==> src/rtl/playfield_writer.sv <==
// CPU write port into the 16x64 playfield tile RAM.
// Single writes queue in a small FIFO; a fill engine issues bulk writes.
module playfield_writer #(
  parameter int FIFO_DEPTH = 4,
  parameter int CPU_WIDTH  = 12
) (
  input  logic                 i_Clk,
  input  logic                 reset,
  input  logic [CPU_WIDTH-1:0] cpu_addr,
  input  logic                 cpu_write,
  input  logic [CPU_WIDTH-1:0] cpu_wr_data,
  output logic [CPU_WIDTH-1:0] cpu_rd_data,
  input  logic                 vblank,
  output logic                 pf_write,
  output logic [9:0]           pf_write_addr,
  output logic [7:0]           pf_wr_data,
  output logic                 busy
);

  localparam int AW = $clog2(FIFO_DEPTH);
  localparam int CW = AW + 1;

  typedef enum logic {
    S_IDLE,
    S_FILL
  } state_t;

  logic [9:0]    addr_q;
  logic [7:0]    fill_value;
  logic          stride64;
  logic          vblank_only;
  logic          ovf;
  logic [17:0]   mem [FIFO_DEPTH];
  logic [AW-1:0] wr_ptr;
  logic [AW-1:0] rd_ptr;
  logic [CW-1:0] count;
  state_t        state;
  logic [9:0]    fill_addr;
  logic [10:0]   fill_cnt;

  logic          sel;
  logic [3:0]    reg_idx;
  logic          wr_ptr_reg;
  logic          wr_data_reg;
  logic          wr_fill_reg;
  logic          wr_fval_reg;
  logic          wr_ctrl_reg;
  logic [9:0]    step;
  logic          gate;
  logic          fifo_empty;
  logic          fifo_full;
  logic          pop;
  logic          push_ok;
  logic          bypass;
  logic          enq;
  logic [10:0]   fill_n;
  logic          fill_req;
  logic          fill_start;
  logic          start_issue;
  logic          fill_issue;
  logic          fill_done;
  logic          fill_active_nx;
  logic          issue;
  logic [CW-1:0] count_nx;
  logic [17:0]   head;
  logic [11:0]   status;
  logic          unused_bits;

  assign sel     = cpu_addr[11:10] == 2'h2;
  assign reg_idx = cpu_addr[3:0];

  assign wr_ptr_reg  = cpu_write && sel && reg_idx == 4'd0;
  assign wr_data_reg = cpu_write && sel && reg_idx == 4'd1;
  assign wr_fill_reg = cpu_write && sel && reg_idx == 4'd2;
  assign wr_fval_reg = cpu_write && sel && reg_idx == 4'd3;
  assign wr_ctrl_reg = cpu_write && sel && reg_idx == 4'd4;

  assign unused_bits = ^{cpu_addr[9:4], cpu_wr_data[CPU_WIDTH-1:11]};

  assign step       = stride64 ? 10'd64 : 10'd1;
  assign gate       = !vblank_only || vblank;
  assign fifo_empty = count == '0;
  assign fifo_full  = count == CW'(FIFO_DEPTH);
  assign head       = mem[rd_ptr];

  // An accepted write into an empty FIFO with the gate open skips the queue.
  assign pop     = gate && !fifo_empty;
  assign push_ok = wr_data_reg && (!fifo_full || pop);
  assign bypass  = push_ok && fifo_empty && gate;
  assign enq     = push_ok && !bypass;

  assign fill_n = (cpu_wr_data[10:0] > 11'd1024) ? 11'd1024
                                                 : cpu_wr_data[10:0];

  assign fill_req    = wr_fill_reg && fill_n != 11'd0;
  assign fill_start  = fill_req && state == S_IDLE;
  assign start_issue = fill_start && gate && fifo_empty;
  assign fill_issue  = state == S_FILL && gate && fifo_empty && !bypass;
  assign fill_done   = fill_issue && fill_cnt == 11'd1;

  assign fill_active_nx =
    (state == S_FILL && !fill_done) ||
    (fill_start && !(start_issue && fill_n == 11'd1));

  assign issue    = pop || bypass || fill_issue || start_issue;
  assign count_nx = count + CW'(enq) - CW'(pop);

  assign status = {4'b0, 2'b0, vblank_only, stride64,
                   1'b0, ovf, fifo_full, busy};

  always_comb begin
    cpu_rd_data = '0;
    if (sel) begin
      case (reg_idx)
        4'd0:    cpu_rd_data = CPU_WIDTH'(addr_q);
        4'd3:    cpu_rd_data = CPU_WIDTH'(fill_value);
        4'd4:    cpu_rd_data = CPU_WIDTH'(status);
        default: cpu_rd_data = '0;
      endcase
    end
  end

  always_ff @(posedge i_Clk) begin
    if (enq) begin
      mem[wr_ptr] <= {addr_q, cpu_wr_data[7:0]};
    end
  end

  always_ff @(posedge i_Clk) begin
    if (reset) begin
      pf_write      <= 1'b0;
      pf_write_addr <= '0;
      pf_wr_data    <= '0;
      busy          <= 1'b0;
      addr_q        <= '0;
      fill_value    <= '0;
      stride64      <= 1'b0;
      vblank_only   <= 1'b0;
      ovf           <= 1'b0;
      wr_ptr        <= '0;
      rd_ptr        <= '0;
      count         <= '0;
      state         <= S_IDLE;
      fill_addr     <= '0;
      fill_cnt      <= '0;
    end else begin
      pf_write <= issue;
      if (pop) begin
        pf_write_addr <= head[17:8];
        pf_wr_data    <= head[7:0];
      end else if (bypass) begin
        pf_write_addr <= addr_q;
        pf_wr_data    <= cpu_wr_data[7:0];
      end else if (fill_issue) begin
        pf_write_addr <= fill_addr;
        pf_wr_data    <= fill_value;
      end else if (start_issue) begin
        pf_write_addr <= addr_q;
        pf_wr_data    <= fill_value;
      end

      if (enq) wr_ptr <= wr_ptr + AW'(1);
      if (pop) rd_ptr <= rd_ptr + AW'(1);
      count <= count_nx;
      busy  <= (count_nx != '0) || fill_active_nx || issue;

      if (wr_ptr_reg) begin
        addr_q <= cpu_wr_data[9:0];
      end else if (push_ok) begin
        addr_q <= addr_q + step;
      end

      if (wr_fval_reg) fill_value <= cpu_wr_data[7:0];

      if (wr_ctrl_reg) begin
        stride64    <= cpu_wr_data[0];
        vblank_only <= cpu_wr_data[1];
        if (cpu_wr_data[7]) ovf <= 1'b0;
      end
      if ((wr_data_reg && !push_ok) ||
          (fill_req && state == S_FILL)) begin
        ovf <= 1'b1;
      end

      case (state)
        S_IDLE: begin
          if (start_issue) begin
            fill_addr <= addr_q + step;
            fill_cnt  <= fill_n - 11'd1;
            state     <= (fill_n == 11'd1) ? S_IDLE : S_FILL;
          end else if (fill_start) begin
            fill_addr <= addr_q;
            fill_cnt  <= fill_n;
            state     <= S_FILL;
          end
        end
        S_FILL: begin
          if (fill_issue) begin
            fill_addr <= fill_addr + step;
            fill_cnt  <= fill_cnt - 11'd1;
            if (fill_done) state <= S_IDLE;
          end
        end
        default: state <= S_IDLE;
      endcase
    end
  end

endmodule

==> config.mk <==
export PLATFORM = ihp-sg13g2
export DESIGN_NAME = playfield_writer
export DESIGN_NICKNAME = d
export VERILOG_FILES = /design/src/rtl/playfield_writer.sv
export SDC_FILE = /design/constraint.sdc
export NUM_CORES = 1
export LEC_CHECK = 0
export ABC_CLOCK_PERIOD_IN_PS = 1490
export BUFFER_PORTS_ARGS = -buffer_cell sg13g2_buf_2
export CAP_MARGIN = 40
export CORE_MARGIN = 22
export CORE_UTILIZATION = 55
export DETAILED_ROUTE_END_ITERATION = 8
export PLACE_DENSITY = 0.75
export SETUP_SLACK_MARGIN = 0.2
export SYNTH_ARGS = -nofsm -noshare
export SYNTH_HDL_FRONTEND = slang
export SYNTH_SLANG_ARGS = --single-unit
==> constraint.sdc <==
create_clock -name i_Clk -period 1.49 [get_ports i_Clk]
set_input_delay 0.0745 -clock i_Clk [delete_from_list [all_inputs] [get_ports i_Clk]]
set_output_delay 0.0745 -clock i_Clk [all_outputs]
set_load 0.005 [all_outputs]
==> ihp-sg13g2_excerpts/config.mk <==
# From ihp-sg13g2/config.mk (excerpt)
# A value set with ?= is a default, which the design's own settings replace.
export DONT_USE_CELLS += \
sg13g2_lgcp_1 \
sg13g2_sighold \
sg13g2_slgcp_1 \
sg13g2_dfrbp_2
export MIN_ROUTING_LAYER    ?= Metal2
export MAX_ROUTING_LAYER    ?= Metal5
==> ihp-sg13g2_excerpts/tech.lef <==
# From ihp-sg13g2/lef/sg13g2_tech.lef (excerpt)
LAYER Metal1
  TYPE ROUTING ;
  DIRECTION HORIZONTAL ;
  PITCH 0.42 ;
  WIDTH 0.16 ;
END Metal1
LAYER Metal2
  TYPE ROUTING ;
  DIRECTION VERTICAL ;
  PITCH 0.48 ;
  WIDTH 0.20 ;
END Metal2
LAYER Metal3
  TYPE ROUTING ;
  DIRECTION HORIZONTAL ;
  PITCH 0.42 ;
  WIDTH 0.20 ;
END Metal3
LAYER Metal4
  TYPE ROUTING ;
  DIRECTION VERTICAL ;
  PITCH 0.48 ;
  WIDTH 0.20 ;
END Metal4
LAYER Metal5
  TYPE ROUTING ;
  DIRECTION HORIZONTAL ;
  PITCH 0.42 ;
  WIDTH 0.20 ;
END Metal5
# From ihp-sg13g2/lef/sg13g2_stdcell.lef (excerpt)
SITE CoreSite
  CLASS CORE ;
  SIZE 0.48 BY 3.78 ;
END CoreSite
==> ihp-sg13g2_excerpts/setRC.tcl <==
# From ihp-sg13g2/setRC.tcl (excerpt)
# Resistance in kohm and capacitance in pF, per um of wire. Final timing uses extracted values instead.
set_layer_rc -layer Metal2 -resistance 2.53519E-03 -capacitance 1.69121E-04
set_layer_rc -layer Metal3 -resistance 1.54329E-03 -capacitance 1.82832E-04
set_layer_rc -layer Metal4 -resistance 6.31424E-04 -capacitance 1.66454E-04
set_layer_rc -layer Metal5 -resistance 6.84051E-04 -capacitance 8.57431E-05
set_wire_rc -signal -resistance 2.07259E-03 -capacitance 1.73072E-04
set_wire_rc -clock -resistance 2.48603E-03 -capacitance 1.44812E-04
==> ihp-sg13g2_excerpts/cells.lib <==
/* Excerpt of the cell library that the flow read, with its values unchanged. Cells: for some kinds
   of gate, the type with the most total area after synthesis of the first run. It also covers part
   of the worst setup path after layout of the first run. Delay tables are given for some arcs of
   that path. Where several tables fit an arc's edges, the slowest sets its delay; tables that set
   no delay on this path are left out. Other cells, attributes and tables are omitted. */
/* ihp-sg13g2/lib/sg13g2_stdcell_typ_1p20V_25C.lib */
library (sg13g2_stdcell_typ_1p20V_25C) {
  delay_model : table_lookup;
  capacitive_load_unit (1,pf);
  leakage_power_unit : "1pW";
  time_unit : "1ns";
  voltage_unit : "1V";
  nom_temperature : 25;
  nom_voltage : 1.2;
  operating_conditions (sg13g2_stdcell_typ_1p20V_25C) {
    process : 1;
    temperature : 25;
    voltage : 1.2;
  }
  lu_table_template (TIMING_DELAY_7x7ds1) {
    variable_1 : input_net_transition;
    variable_2 : total_output_net_capacitance;
  }
  cell (sg13g2_a22oi_1) {
    area : 10.8486;
    pin (Y) {
      direction : "output";
      function : "!((A1*A2)+(B1*B2))";
      max_capacitance : 0.3;
      timing () {
        related_pin : "A2";
        timing_sense : negative_unate;
        timing_type : combinational;
        when : "(A1 * B1)";
        cell_fall (TIMING_DELAY_7x7ds1) {
          index_1 ("0.0186, 0.0966, 0.174, 0.3294, 0.6408, 1.263, 2.5074");
          index_2 ("0.001, 0.0234, 0.039, 0.0648, 0.108, 0.18, 0.3");
          values ( \
            "0.0483823, 0.143352, 0.207556, 0.313234, 0.489833, 0.783476, 1.27286", \
            "0.0785711, 0.180684, 0.24529, 0.35105, 0.527692, 0.821877, 1.31111", \
            "0.0991092, 0.213344, 0.280313, 0.387183, 0.563914, 0.857796, 1.34772", \
            "0.128457, 0.267354, 0.341973, 0.455268, 0.635353, 0.929886, 1.41931", \
            "0.169431, 0.35269, 0.443231, 0.572798, 0.768603, 1.07312, 1.56514", \
            "0.22376, 0.479604, 0.596449, 0.759849, 0.99071, 1.33081, 1.84813", \
            "0.296955, 0.653392, 0.818748, 1.03711, 1.3335, 1.7479, 2.33821" \
          );
        }
      }
    }
    pin (A1) {
      direction : "input";
      capacitance : 0.00310361;
    }
    pin (A2) {
      direction : "input";
      capacitance : 0.00309569;
    }
    pin (B1) {
      direction : "input";
      capacitance : 0.00303787;
    }
    pin (B2) {
      direction : "input";
      capacitance : 0.00301539;
    }
  }
  cell (sg13g2_dfrbpq_1) {
    area : 48.9888;
    cell_leakage_power : 510.516;
    pin (Q) {
      direction : "output";
      function : "IQ";
      max_capacitance : 0.3;
    }
    pin (CLK) {
      direction : "input";
      capacitance : 0.00276968;
    }
    pin (D) {
      direction : "input";
      capacitance : 0.00141962;
    }
    pin (RESET_B) {
      direction : "input";
      capacitance : 0.00508666;
    }
    ff (IQ,IQN) {
      clear : "RESET_B'";
      clocked_on : "CLK";
      next_state : "D";
    }
  }
  cell (sg13g2_dfrbpq_2) {
    area : 50.8032;
    pin (Q) {
      direction : "output";
      function : "IQ";
      max_capacitance : 0.6;
      timing () {
        related_pin : "CLK";
        timing_sense : non_unate;
        timing_type : rising_edge;
        cell_fall (TIMING_DELAY_7x7ds1) {
          index_1 ("0.0186, 0.0966, 0.174, 0.3294, 0.6408, 1.263, 2.5074");
          index_2 ("0.001, 0.0468, 0.078, 0.1296, 0.216, 0.36, 0.6");
          values ( \
            "0.166796, 0.229169, 0.264228, 0.321604, 0.417295, 0.576601, 0.841756", \
            "0.204373, 0.266674, 0.301771, 0.359087, 0.454836, 0.614001, 0.879566", \
            "0.229688, 0.291984, 0.327085, 0.384473, 0.480137, 0.639458, 0.904642", \
            "0.266348, 0.328652, 0.363775, 0.42114, 0.516847, 0.676008, 0.941281", \
            "0.317347, 0.379652, 0.414753, 0.472102, 0.567793, 0.727, 0.992259", \
            "0.386113, 0.448498, 0.483598, 0.540978, 0.636648, 0.795895, 1.06114", \
            "0.47277, 0.535037, 0.570129, 0.627507, 0.723248, 0.882508, 1.14765" \
          );
        }
      }
    }
    pin (CLK) {
      direction : "input";
      capacitance : 0.00277906;
    }
    pin (D) {
      direction : "input";
      capacitance : 0.00142328;
    }
    pin (RESET_B) {
      direction : "input";
      capacitance : 0.00513072;
    }
    ff (IQ,IQN) {
      clear : "RESET_B'";
      clocked_on : "CLK";
      next_state : "D";
    }
  }
  cell (sg13g2_mux2_1) {
    area : 18.144;
    cell_leakage_power : 246.339;
    pin (X) {
      direction : "output";
      function : "(!S*A0)+(S*A1)";
      max_capacitance : 0.3;
    }
    pin (A0) {
      direction : "input";
      capacitance : 0.00278055;
    }
    pin (A1) {
      direction : "input";
      capacitance : 0.00288461;
    }
    pin (S) {
      direction : "input";
      capacitance : 0.00505031;
    }
  }
  cell (sg13g2_nand2_1) {
    area : 7.2576;
    cell_leakage_power : 81.2456;
    pin (Y) {
      direction : "output";
      function : "!(A*B)";
      max_capacitance : 0.3;
    }
    pin (A) {
      direction : "input";
      capacitance : 0.00288593;
    }
    pin (B) {
      direction : "input";
      capacitance : 0.00297812;
    }
  }
  cell (sg13g2_o21ai_1) {
    area : 9.072;
    cell_leakage_power : 126.64;
    pin (Y) {
      direction : "output";
      function : "!((A1+A2)*B1)";
      max_capacitance : 0.3;
    }
    pin (A1) {
      direction : "input";
      capacitance : 0.00337155;
    }
    pin (A2) {
      direction : "input";
      capacitance : 0.0033406;
    }
    pin (B1) {
      direction : "input";
      capacitance : 0.00320963;
    }
  }
  cell (sg13g2_or3_1) {
    area : 12.7008;
    pin (X) {
      direction : "output";
      function : "(A+B+C)";
      max_capacitance : 0.3;
      timing () {
        related_pin : "B";
        timing_sense : positive_unate;
        timing_type : combinational;
        cell_fall (TIMING_DELAY_7x7ds1) {
          index_1 ("0.0186, 0.0966, 0.174, 0.3294, 0.6408, 1.263, 2.5074");
          index_2 ("0.001, 0.0234, 0.039, 0.0648, 0.108, 0.18, 0.3");
          values ( \
            "0.128107, 0.203094, 0.240933, 0.300179, 0.396809, 0.556906, 0.823261", \
            "0.156272, 0.231527, 0.269774, 0.328907, 0.425563, 0.585704, 0.852069", \
            "0.177169, 0.254006, 0.292505, 0.351961, 0.448708, 0.608977, 0.87564", \
            "0.209146, 0.28931, 0.328312, 0.388304, 0.485781, 0.645965, 0.91237", \
            "0.253286, 0.340232, 0.380473, 0.440705, 0.538595, 0.699444, 0.966367", \
            "0.31122, 0.411361, 0.453286, 0.516435, 0.613602, 0.774322, 1.04102", \
            "0.38955, 0.50993, 0.557556, 0.623937, 0.725409, 0.886033, 1.15326" \
          );
        }
      }
    }
    pin (A) {
      direction : "input";
      capacitance : 0.00259423;
    }
    pin (B) {
      direction : "input";
      capacitance : 0.00252763;
    }
    pin (C) {
      direction : "input";
      capacitance : 0.00240308;
    }
  }
}
==> After elaboration in Yosys (flattened, before gate mapping) <==
Memory sizes are Yosys's and may differ from the RTL's. A register that Yosys moved wholly into a read port is not among the register bits.
Cells that the tools add are included.
{ "op_classes": {"muxes": 35, "n_eq_ne": 10, "n_lt_le_gt_ge": 1, "n_reduce_logical": 50, "bitwise_logic": 1, "n_addsub": 8} }
{ "op_table": {"columns": ["op", "count"], "rows": [
  ["$mux W10", 9],
  ["$mux W11", 4],
  ["$mux W8", 4],
  ["$pmux W10 S3", 1],
  ["$logic_and A1 B1 Y1", 24],
  ["$eq A11 B1 Y1 const B", 2],
  ["$pmux W11 S2", 1],
  ["$sub A11 B1 Y11 const B", 2],
  ["$add A10 B7 Y10", 2],
  ["$pmux W10 S2", 1],
  ["$mux W12", 1],
  ["$gt A11 B11 Y1 const B", 1],
  ["$reduce_bool A11 Y1", 1],
  ["$mux W1", 10],
  ["$logic_or A1 B1 Y1", 9],
  ["$eq A4 B2 Y1 const B", 2],
  ["$logic_not A1 Y1", 7],
  ["$mux W7", 1],
  ["$reduce_bool A2 Y1", 3],
  ["$add A2 B1 Y2 const B", 2],
  ["$eq A4 B1 Y1 const B", 1],
  ["$eq A4 B3 Y1 const B", 1],
  ["$logic_not A4 Y1", 1],
  ["$mux W2", 2],
  ["other kinds (12)", 13]
]} }
{ "totals": {"in_bits": 28, "word_cells": 121, "ramBits": 72, "regBits": 70, "n_memories": 1, "output_inout_bits": 32} }
{ "memory_table": {"columns": ["memory", "words", "width", "rd", "rd_ports_with_merged_regs", "wr", "line", "text"], "rows": [
  ["mem", 4, 18, 1, 1, 1, "33", "logic [17:0] mem [FIFO_DEPTH];"]
]} }

==> Depth between registers and ports, before layout <==
Gate-level depths: netlist of the first run.
{ "logic_depth": {"ltp_word": 15, "depth_mapped": 11, "ltp_nobuf": 6} }

==> Worst setup path before layout of the first run <==
No wires, ideal clock.
{ "synth_timing": {"path_type": "in2reg", "startpoint": "input port cpu_addr[2]", "endpoint": "memory mem[3][6]", "path_slack_ns": 0.141, "required_time_ns": 1.368, "stages": 11, "t_arrival_ns": 1.227, "setup_time_ns": 0.122, "n_path_buf": 5, "path_cell_list": "or2_1 -> buf_4 -> nor3_2 -> buf_8 -> and2_1 -> buf_8 -> nand3_1 -> nor2_2 -> buf_8 -> buf_8 -> mux2_1"} }
{ "synth_via": {"elab_chain_len": 9} }
{ "synth_lines": {"columns": ["item", "line", "text"], "rows": [
  ["start, declared", "9", "input logic [CPU_WIDTH-1:0] cpu_addr,"],
  ["$eq A4 B1 Y1 *", "73", "assign wr_data_reg = cpu_write && sel && reg_idx == 4'd1;"],
  ["$logic_and A1 B1 Y1 *", "73", null],
  ["$logic_and A1 B1 Y1 *", "88", "assign push_ok = wr_data_reg && (!fifo_full || pop);"],
  ["$logic_and A1 B1 Y1 (2 in a row)", "89", "assign bypass = push_ok && fifo_empty && gate;"],
  ["$logic_not A1 Y1", "90", "assign enq = push_ok && !bypass;"],
  ["$logic_and A1 B1 Y1 *", "90", null],
  ["$mux W1 *", "124", "if (enq) begin"],
  ["$mux W1 (not written as such) *", "125", "mem[wr_ptr] <= {addr_q, cpu_wr_data[7:0]};"],
  ["end, declared", "33", null]
]} }
Mark *: on every way between the ends. The rest lies on a longest branch, timed or not.

==> Worst setup path in the final report of the first run <==
{ "layout_timing": {"startpoint": "register count[1]", "endpoint": "register fill_addr[5]"} }
{ "layout_via": {"elab_chain_len": 11, "word_cells_on_any_way": 18, "cone_classes": "3 x eq/ne; 2 x mux; 13 x reduce/logical"} }
{ "layout_lines": {"columns": ["item", "line", "text"], "rows": [
  ["start, declared", "36", "logic [CW-1:0] count;"],
  ["start signal, assigned", "164", "count <= count_nx;"],
  ["$logic_not A3 Y1", "82", "assign fifo_empty = count == '0;"],
  ["$logic_not A1 Y1", "87", "assign pop = gate && !fifo_empty;"],
  ["$logic_and A1 B1 Y1", "87", null],
  ["$logic_or A1 B1 Y1", "88", null],
  ["$logic_and A1 B1 Y1", "88", null],
  ["$logic_and A1 B1 Y1 (2 in a row)", "89", null],
  ["$logic_not A1 Y1", "98", "assign fill_issue = state == S_FILL && gate && fifo_empty && !bypass;"],
  ["$logic_and A1 B1 Y1", "98", null],
  ["$ne A2 B1 Y1 (no source line)", null, null],
  ["$reduce_and A2 Y1 (no source line)", null, null],
  ["end signal, assigned", "188", "fill_addr <= addr_q + step;"],
  ["end signal, assigned", "192", "fill_addr <= addr_q;"],
  ["end signal, assigned", "199", "fill_addr <= fill_addr + step;"],
  ["end, declared", "38", "logic [9:0] fill_addr;"]
]} }
Several ways; a longest one is shown, not always the timed one.
A chain may end at the register's enable or synchronous reset.

==> Use of the excerpt's cells after synthesis of the first run <==
{ "synth_cells_by_type": {"columns": ["cell", "count", "total_area_um2"], "rows": [
  ["dfrbpq_1", 144, 7054.4],
  ["mux2_1", 95, 1723.7],
  ["o21ai_1", 65, 589.7],
  ["nand2_1", 67, 486.3],
  ["a22oi_1", 19, 206.1],
  ["or3_1", 3, 38.1],
  ["other types (31)", 451, 5056.7],
  ["all cells", 844, 15155.0]
]} }

==> Slew, load and delay along the final worst setup path of the first run <==
Loads are pin plus wire capacitance. Wire resistance can move a delay away from a plain table lookup.
{ "layout_path_start": {"path_type": "reg2reg", "launch_clk_at_ns": 0.3683} }
{ "layout_arcs": {"columns": ["cell", "pins", "edge_in_out", "wire_delay_in_ns", "input_transition_ns", "fanout", "output_load_pF", "cell_delay_ns"], "rows": [
  ["dfrbpq_2", "CLK->Q", "rise->fall", 0.0000, 0.0262, 4, 0.0190, 0.1950],
  ["or3_1", "B->X", "fall->fall", 0.0002, 0.0418, 2, 0.0116, 0.1719],
  ["buf_2", "A->X", "fall->fall", 0.0001, 0.0590, 2, 0.0123, 0.0951],
  ["nor3_2", "C->Y", "fall->rise", 0.0001, 0.0321, 6, 0.0301, 0.1824],
  ["a22oi_1", "A2->Y", "rise->fall", 0.0003, 0.2160, 2, 0.0182, 0.1996],
  ["buf_4", "A->X", "fall->fall", 0.0005, 0.1636, 8, 0.0385, 0.1478],
  ["o21ai_1", "A2->Y", "fall->rise", 0.0008, 0.0470, 1, 0.0053, 0.1000],
  ["a21o_1", "A1->X", "rise->rise", 0.0000, 0.0896, 1, 0.0053, 0.1270],
  ["o21ai_1", "B1->Y", "rise->fall", 0.0000, 0.0401, 1, 0.0035, 0.0475]
]} }
{ "layout_path_end": {"t_arrival_ns": 1.6367, "required_time_ns": 1.7392, "path_slack_ns": 0.1026} }

==> impl_metrics.ini, run 1 <==
[power]
ir_worst_vdd_mv = 16.4
power_leakage_nw = 626
p_sw_frac = 0.158
seqPwrFrac = 0.518
power.density_mw_per_mm2 = 530
internal-power_w = 0.00854
combPwrFrac = 0.026
clkPwrFrac = 0.456
p_switching_w = 0.00160

[timing]
final_max_slew_viol_count = 0
finalCritPeriodShare = 0.931
finClkSkew_ns = 0.00631
hold_viol = 0
holdWs_ns = 0.0257
maxSlewHeadroom = 0.865
worst_slack_ns = 0.103
rsz0062_at_grt = yes
finalSetupViolCount = 0
fmax_ghz = 0.721
setup_tns_ns = 0
worstMarginPinSlew_ns = 0.338
drv_fanout = 1
finalCriticalPeriod_ns = 1.39

[die]
tap_cells = 0
dieArea_mm2 = 0.0441
start_util = 0.563
die_w_um = 210
ioPinCount = 60
die_h_um = 210
rows = 43
core_mm2 = 0.0269

[yosys]
yosysSeqAreaShare = 0.465
postSynthCellCount = 844
synth_top_area_cell = dfrbpq_1
ys_top_cells_by_count = dfrbpq_1 (144), mux2_1 (95), nand2_1 (67)
ys.flop_type = dfrbpq_1
syn_avg_cell_area_um2 = 18.0
synth-warning-count = 1
ys_types = 37
synth_most_common_cell = dfrbpq_1
synth_area_leaders = dfrbpq_1 (47%), mux2_1 (11%), mux4_1 (4.5%)
yosysTopAreaCellShare = 0.465
synth_area_mm2 = 0.0152
synth-seq-cells = 144

[worst_hold_path]
min_path_type = in2reg
hold_depth = 3

[outcome]
status = finished with violations
violations = max-fanout violations

[setup_path]
crit_fanout = 8
crit_arrival_ns = 1.64
path_common_cell = o21ai_1
slowest_stage = a22oi_1
critPathKind = reg2reg
startpoint_type = register
cp.required_ns = 1.74
slowest_delay_ns = 0.20
crit_chain = or3_1, buf_2, nor3_2, a22oi_1, buf_4, o21ai_1, a21o_1, o21ai_1
end_kind = register
r2r_cells = 8

[layout]
largest_reg_flops = 72
final_cells = 1187
area_delta_synth_final_pct = 26.4
antennaDiodeCount = 0
reg.largest.list = mem: 72 flops, fill_cnt: 11 flops
final_core_util = 0.712
largest-register = mem
layout-drive-gt1-share = 0.176
nNetsFinal = 1201
fill_cells = 1181

[place]
gp_congestion = 0.527
place_inst = 1080
post-place-ws_ns = -0.0367
dp_hpwl_mm = 23.9
portBuffers = 50

[clock_network]
clkSinkCount = 144
h-tree-depth = 5
insertion_delay_ns = 0.37
clk_pin_slew_ns = 0.03
cts_tree = built
cts_made_buffers = 49
clockBufferDepth = 3
clock-root-buffer = buf_8

[global_route]
grt_pass1_wl_mm = 49.1
grt_max_degree = 17
antenna_found_initial = 0
gr-total-overflow = 0
grt_use_total = 0.0957
grt_pass1_vias = 7193

[drt]
avgRoutedWirePerCell_um = 27.1
first_pass_iters = 5
antenna_left = 0
drc = 0
vias = 7136
routed_wl_mm = 32.1
viasPerCell = 6.01
detail_route.iter0.violations = 513

[flow_run]
maxCapViolCount = 0
-- power by group through the flow --
| stage | Sequential (W) | Combinational, W | Clock, W |
|---|---|---|---|
| 2_1_floorplan | 0.00530 | 0.000164 | 0 |
| 3_3_place_gp | 0.00530 | 0.000232 | 0 |
| 3_5_place_dp | 0.00530 | 0.000233 | 0 |
| 4_1_cts | 0.00526 | 0.000241 | 0.00465 |
| 5_1_grt | 0.00526 | 0.000286 | 0.00484 |
| 6_report | 0.00526 | 0.000260 | 0.00463 |
-- cells by family (layout without fill, tap and decap cells) --
kind of cell	count (synthesis)	count (layout)	share of synthesized area
AND/OR/NAND/NOR	285	285	0.170
XOR/XNOR	14	14	0.0134
AO/OA/AOI/OAI	172	172	0.117
buffers and inverters	114	313	0.0740
flip-flops	144	144	0.465
other	2	146	0.000958
multiplexers	113	113	0.159
-- layout by cell type (no fill, tap or decap), types with 18 or more instances in the layout --
cell / instances
nand3_1: 30
mux2_1: 95
nand2b_1: 36
mux4_1: 18
a22oi_1: 19
a21oi_1: 38
buf_1: 111
tiehi: 144
o21ai_1: 65
nand2_1: 64
nor3_1: 20
dfrbpq_1: 140
a221oi_1: 21
buf_8: 53
nor2_1: 46
buf_2: 78
a21o_1: 18
inv_1: 38
-- path summary, 6_finish.rpt --
check                           slack, ns                       endpoint                     startpoint
worst max-delay path                 0.10      fill_addr[5]$_SDFFE_PP0P_            count[1]$_SDFF_PP0_
worst min-delay path                 0.03         addr_q[7]$_SDFFE_PP0P_                 cpu_wr_data[7]
worst max register to register       0.10      fill_addr[5]$_SDFFE_PP0P_            count[1]$_SDFF_PP0_
worst min register to register       0.28  pf_write_addr[0]$_SDFFE_PP0P_  pf_write_addr[0]$_SDFFE_PP0P_
-- per-stage QoR --
step | cell area, µm² | power, W
finish | 19200 | 0.0101
global route | 19200 | 0.0104
CTS | 18700 | 0.0101
detailed placement | 16700 | 0.00553
global placement | 16700 | 0.00553
floorplan | 16300 | 0.00546
-- layer usage --
metal | share of wire | global-route usage | up-vias | routed length [µm]
Metal4 | 0.052 | 0.00330 | 6 | 1660
Metal3 | 0.42 | 0.146 | 275 | 13400
Metal2 | 0.53 | 0.245 | 3194 | 17000
Metal1 | - | - | 3661 | -
Metal5 | 0.0014 | 0 | - | 46
-- cell type report --
type,count,area (µm²),area share
tie cells,146,1060,0.0553
multi-input cells,584,7090,0.370
flip-flops and latches,144,7060,0.369
inverters,22,120,0.00625
clock inverters,16,87.1,0.00455
clock buffers,49,1500,0.0785
repair buffers,226,2230,0.117
-- critical path, delay by kind of cell, from the launching register on --
kind | cells | cell delay, ns
AND/OR/NAND/NOR | 2 | 0.35
AO/OA/AOI/OAI | 4 | 0.48
flip-flops | 1 | 0.19
buffers and inverters | 2 | 0.25
-- what timing repair did --
item | 4_1_cts | 5_1_grt
setup buffers | 28 | 13
resized for setup | 47 | 53
endpoints found under the hold margin | 4 | 0
hold buffers | 1 | 0
pin swaps | 29 | 27
setup endpoints to repair | 119 | 128
Power figures use the tool's default switching activity.
==> inputs of run 2 (changes only) <==
--- a/config.mk
+++ b/config.mk
@@ -11,7 +11,9 @@
 export CORE_MARGIN = 22
 export CORE_UTILIZATION = 55
 export DETAILED_ROUTE_END_ITERATION = 8
+export GPL_TIMING_DRIVEN = 0
 export PLACE_DENSITY = 0.75
+export RECOVER_POWER = 50
 export SETUP_SLACK_MARGIN = 0.2
 export SYNTH_ARGS = -nofsm -noshare
 export SYNTH_HDL_FRONTEND = slang
==> run 2 against run 1 <==
The flow finishes with violations (max-fanout violations, negative setup slack). Sequential share of layout area decreased by 5.0 points. Via count increased by 26%. Maximum frequency down 16%. Routed wire length increased by 48%. Sequential cell count is the same. Setup slack worse by 0.26 ns. Largest power group unchanged. Highest routed layer unchanged. Critical path type unchanged. Count of clock-buffer cells in the layout unchanged.
==> impl_metrics.ini, run 2 (synthesis gave the netlist of run 1 again) <==
[timing]
holdWs_ns = 0.0466
hold_viol = 0
worst_slack_ns = -0.155
rsz0062_at_grt = yes
drv_fanout = 1
maxSlewHeadroom = 0.861
worstMarginPinSlew_ns = 0.348
fmax_ghz = 0.608
setup_tns_ns = -6.60
finalSetupViolCount = 103
finClkSkew_ns = 0.0332
finalCriticalPeriod_ns = 1.64
final_max_slew_viol_count = 0
finalCritPeriodShare = 1.10

[layout]
fill_cells = 869
reg.largest.list = mem: 72 flops, fill_cnt: 11 flops
seqCellArea_mm2 = 0.00706
largest_reg_flops = 72
largest-register = mem
final_cells = 1294
final_common_cell = buf_1
nNetsFinal = 1308
layout-drive-gt1-share = 0.226
stdcell_area_mm2 = 0.0221
antennaDiodeCount = 0
area_delta_synth_final_pct = 45.9
final_cell_mix = buf_1 (150), tiehi (144), dfrbpq_1 (143)
multi_input_comb_area_mm2 = 0.00722

[place]
gp_congestion = 0.518
place_inst = 1101
portBuffers = 45
postPlaceCellArea_mm2 = 0.0172
dp_hpwl_mm = 28.0

[die]
die_h_um = 210
ioPinCount = 60
core_mm2 = 0.0269
rows = 43
tap_cells = 0
start_util = 0.563
die_w_um = 210
dieArea_mm2 = 0.0441

[setup_path]
r2r_cells = 13
ff2ff_setup_slack_ns = -0.15
cp_top_family = buffers and inverters
crit_arrival_ns = 1.88
startpoint = count[1]$_SDFF_PP0_
cp.required_ns = 1.73
slowest_delay_ns = 0.21
crit_fanout = 8
path_buf_inv = 7
reg2reg_to = fill_addr[2]$_SDFFE_PP0P_
critPathKind = reg2reg
crit_chain = buf_8, buf_16, or3_1, nor3_2, buf_2, buf_1, a22oi_1, buf_2, buf_8, buf_16, a21o_1, nand3_1, o21ai_1
end_kind = register
r2r_start = count[1]$_SDFF_PP0_
startpoint_type = register
slowest_stage = or3_1
cp-endpoint = fill_addr[2]$_SDFFE_PP0P_
path_depth = 13

[drt]
drc = 0
detail_route.iter0.violations = 1053
vias = 8989
first_pass_iters = 5
avgRoutedWirePerCell_um = 36.7
routed_wl_mm = 47.5
viasPerCell = 6.95
antenna_left = 0

[clock_network]
clock-root-buffer = buf_8
clkSinkCount = 144
clockBufferDepth = 3
cts_tree = built
cts_made_buffers = 49
insertion_delay_ns = 0.39
h-tree-depth = 5
clk_pin_slew_ns = 0.03

[outcome]
status = finished with violations
violations = max-fanout violations, negative setup slack

[worst_hold_path]
min_path_type = in2reg

[global_route]
grt_use_total = 0.128
grt_pass1_vias = 8044
grt_max_degree = 17
grt_pass1_wl_mm = 63.0
antenna_found_initial = 0
gr-total-overflow = 0

[flow_run]
maxCapViolCount = 0

[power]
power.density_mw_per_mm2 = 469
ir_worst_vdd_mv = 7.29
power_leakage_nw = 542
==> run 2: cell count changes in the layout (fill, tap and decap cells not counted), moves of 5 or more <==
| cell | delta |
|---|---|
| buf_1 | +39 |
| buf_16 | +37 |
| buf_2 | -10 |
| buf_8 | +40 |
| nand2_1 | -9 |
| nand2_2 | +9 |
| nor2_1 | -5 |
| nor2_2 | +5 |
| nor3_1 | -5 |
| nor3_2 | +5 |
==> run 2: timing repair <==
item,4_1_cts,5_1_grt
endpoints found under the hold margin,6,0
endpoints found under the setup margin,139,147
hold buffers,4,0
gates resized for setup,222,92
pin swaps,66,43
setup buffers,89,35
==> run 2: cell type report <==
class | count | area share
clock buffer | 49 | 0.0680
buffer | 92 | 0.0600
sequential | 144 | 0.319
tie | 146 | 0.0479
multi-input combinational | 584 | 0.326
timing repair buffer | 241 | 0.169
clock inverter | 16 | 0.00394
inverter | 22 | 0.00566
==> run 2: per-stage QoR <==
step / worst slack [ns] / power (W) / utilization
after global routing: -0.266 / 0.0106 / 0.822
after detailed placement: -0.896 / 0.00556 / 0.639
after CTS: -0.0949 / 0.0102 / 0.786
after global placement: -0.146 / 0.00554 / 0.621
final: -0.155 / 0.0104 / 0.822
after floorplan: 0.163 / 0.00546 / -
==> run 2: worst min-delay path by stage <==
| stage | slack, ns | endpoint | from | depth (start not counted) |
|---|---|---|---|---|
| final | 0.05 | addr_q[8]$_SDFFE_PP0P_ | cpu_wr_data[8] | 3 |
| after global routing | 0.05 | addr_q[8]$_SDFFE_PP0P_ | cpu_wr_data[8] | 3 |
| after CTS | 0.006 | stride64$_SDFFE_PP0P_ | cpu_wr_data[0] | 4 |
| after detailed placement | 0.28 | pf_write_addr[0]$_SDFFE_PP0P_ | pf_write_addr[0]$_SDFFE_PP0P_ | 2 |
| after global placement | 0.27 | pf_wr_data[4]$_SDFFE_PP0P_ | pf_wr_data[4]$_SDFFE_PP0P_ | 2 |
| after floorplan | 0.19 | fill_cnt[9]$_SDFFE_PP0P_ | cpu_wr_data[9] | 2 |
==> run 2: report_power, final <==
part | switching [W] | internal [W] | total [W]
Sequential | 0.00000528 | 0.00525 | 0.00525
Combinational | 0.000231 | 0.000135 | 0.000366
Clock | 0.00153 | 0.00322 | 0.00475
Total | 0.00176 | 0.00860 | 0.0104
==> run 2: per-layer routing <==
layer   GRT usage  wire length [µm]  share of wire
Metal3      0.189             18600           0.39
Metal5          0               318         0.0067
Metal2      0.319             22100           0.46
Metal4     0.0206              6580           0.14
==> run 2: worst min-delay path: stages <==
cell and delay [ns]:
buf_2 0.11, a221oi_1 0.14, nor2_1 0.05
==> inputs of run 3 (changes only) <==
--- a/config.mk
+++ b/config.mk
@@ -6,13 +6,14 @@
 export NUM_CORES = 1
 export LEC_CHECK = 0
 export ABC_CLOCK_PERIOD_IN_PS = 1490
-export BUFFER_PORTS_ARGS = -buffer_cell sg13g2_buf_2
 export CAP_MARGIN = 40
+export CORE_ASPECT_RATIO = 1.25
 export CORE_MARGIN = 22
 export CORE_UTILIZATION = 55
 export DETAILED_ROUTE_END_ITERATION = 8
+export DONT_BUFFER_PORTS = 1
 export GPL_TIMING_DRIVEN = 0
-export PLACE_DENSITY = 0.75
+export PLACE_DENSITY = 0.73
 export RECOVER_POWER = 50
 export SETUP_SLACK_MARGIN = 0.2
 export SYNTH_ARGS = -nofsm -noshare
==> run 3 against run 2 <==
The run still ends with max-fanout violations, negative setup slack unresolved. Sequential power about the same. Combinational power down 11%. Clock power about the same. Sequential share of layout area up 0.97 points. Final cell count down 4.2%. Largest cell class unchanged.
==> impl_metrics.ini, run 3 (synthesis gave the netlist of run 1 again) <==
[power]
clkPwrFrac = 0.458
internal-power_w = 0.00858
seqPwrFrac = 0.510
combPwrFrac = 0.031
power.density_mw_per_mm2 = 480
ir_worst_vdd_mv = 6.07
p_sw_frac = 0.167
total_power_w = 0.0103
power_leakage_nw = 557
p_switching_w = 0.00172

[timing]
hold_viol = 0
rsz0062_at_grt = yes
worst_slack_ns = -0.127
maxSlewHeadroom = 0.848
worstMarginPinSlew_ns = 0.382
finalCritPeriodShare = 1.09
finalCriticalPeriod_ns = 1.62
holdWs_ns = 0.00884
finalSetupViolCount = 90
fmax_ghz = 0.618
drv_fanout = 1
final_max_slew_viol_count = 0
finClkSkew_ns = 0.0121
setup_tns_ns = -5.26

[outcome]
status = finished with violations
violations = max-fanout violations, negative setup slack

[clock_network]
cts_tree = built
clk_pin_slew_ns = 0.03
clkSinkCount = 144
h-tree-depth = 5
cts_made_buffers = 49
insertion_delay_ns = 0.38
clockBufferDepth = 3
clock-root-buffer = buf_8

[layout]
layout-drive-gt1-share = 0.202
multi_input_comb_area_mm2 = 0.00715
final_core_util = 0.798
reg.largest.list = mem: 72 flops, fill_cnt: 11 flops
largest-register = mem
largest_reg_flops = 72
seqCellArea_mm2 = 0.00706
area_delta_synth_final_pct = 41.7
fill_cells = 968
final_cell_mix = tiehi (144), dfrbpq_1 (141), buf_1 (125)
final_common_cell = tiehi
antennaDiodeCount = 0
stdcell_area_mm2 = 0.0215
nNetsFinal = 1254

[drt]
first_pass_iters = 5
vias = 8381
wl_metal3_mm = 16.4
wl_metal4_mm = 5.17
metal2_length_mm = 21.6
viasPerCell = 6.76
drc = 0
detail_route.iter0.violations = 687
avgRoutedWirePerCell_um = 35.0
routed_wl_mm = 43.4
antenna_left = 0

[setup_path]
path_common_cell = buf_16
crit_chain = buf_8, buf_16, buf_8, nor3_2, buf_2, nand2_2, nand3b_1, or2_1, buf_8, buf_16, buf_16, buf_16, mux2_1
crit_arrival_ns = 1.86
slowest_stage = dfrbpq_2
critPathKind = reg2reg
cp.required_ns = 1.74
end_kind = register
slowest_delay_ns = 0.18
cp_top_family = buffers and inverters
crit_fanout = 8
path_buf_inv = 8
startpoint_type = register

[die]
die_h_um = 230
die_w_um = 192
rows = 48
tap_cells = 0
dieArea_mm2 = 0.0442
ioPinCount = 60
start_util = 0.563
core_mm2 = 0.0269

[place]
dp_hpwl_mm = 28.1
gp_congestion = 0.520
portBuffers = 0
postPlaceCellArea_mm2 = 0.0168

[global_route]
antenna_found_initial = 0
grt_use_total = 0.124
grt_pass1_wl_mm = 59.8
grt_max_degree = 17
gr-total-overflow = 0
grt_pass1_vias = 7745

[flow_run]
maxCapViolCount = 0

[worst_hold_path]
min_path_type = in2reg
## run 3: layout make-up
class	instances	area share
tie	146	0.0493
clock buffer	49	0.0700
inverter	22	0.00591
multi-input combinational	584	0.333
timing repair buffer	187	0.148
buffer	92	0.0604
sequential	144	0.329
clock inverter	16	0.00406
## run 3: power groups by stage
stage | Combinational, W | Clock, W | Sequential [W]
final | 0.000324 | 0.00472 | 0.00525
after global routing | 0.000348 | 0.00490 | 0.00525
after CTS | 0.000279 | 0.00466 | 0.00525
after detailed placement | 0.000239 | 0 | 0.00530
after global placement | 0.000217 | 0 | 0.00530
after floorplan | 0.000164 | 0 | 0.00530
## run 3: repair_timing
item                                    CTS  global route
endpoints found under the setup margin  135           138
endpoints found under the hold margin    11             1
pin swaps                                61            54
setup buffers                            82            28
hold buffers                              8             1
resized for setup                       189            79
## run 3: final timing paths
| check | cells past startpoint | startpoint | to | slack [ns] |
|---|---|---|---|---|
| worst max-delay path | 13 | count[1]$_SDFF_PP0_ | mem[2][14]$_DFFE_PP_ | -0.13 |
| worst min-delay path | 5 | reset | pf_wr_data[5]$_SDFFE_PP0P_ | 0.009 |
| worst max register to register | 13 | count[1]$_SDFF_PP0_ | mem[2][14]$_DFFE_PP_ | -0.13 |
| worst min register to register | 2 | pf_write_addr[8]$_SDFFE_PP0P_ | pf_write_addr[8]$_SDFFE_PP0P_ | 0.30 |
## run 3: layer usage
layer,vias up,part of all wire,GRT usage
Metal5,-,0.0031,0
Metal4,18,0.12,0.0100
Metal3,653,0.38,0.169
Metal2,3946,0.50,0.336
Metal1,3764,-,-
## run 3: metrics by stage
step,worst slack (ns),std cells
floorplan,0.163,988
global placement,-0.149,988
detailed placement,-0.835,1055
CTS,0.00129,1210
global route,-0.205,1240
finish,-0.127,1240
## run 3: worst reg2reg max path: cells and delay by family (launching register included)
family | cells | stage delay, ns
buffers and inverters | 8 | 0.64
flip-flops | 1 | 0.18
multiplexers | 1 | 0.17
AND/OR/NAND/NOR | 4 | 0.50
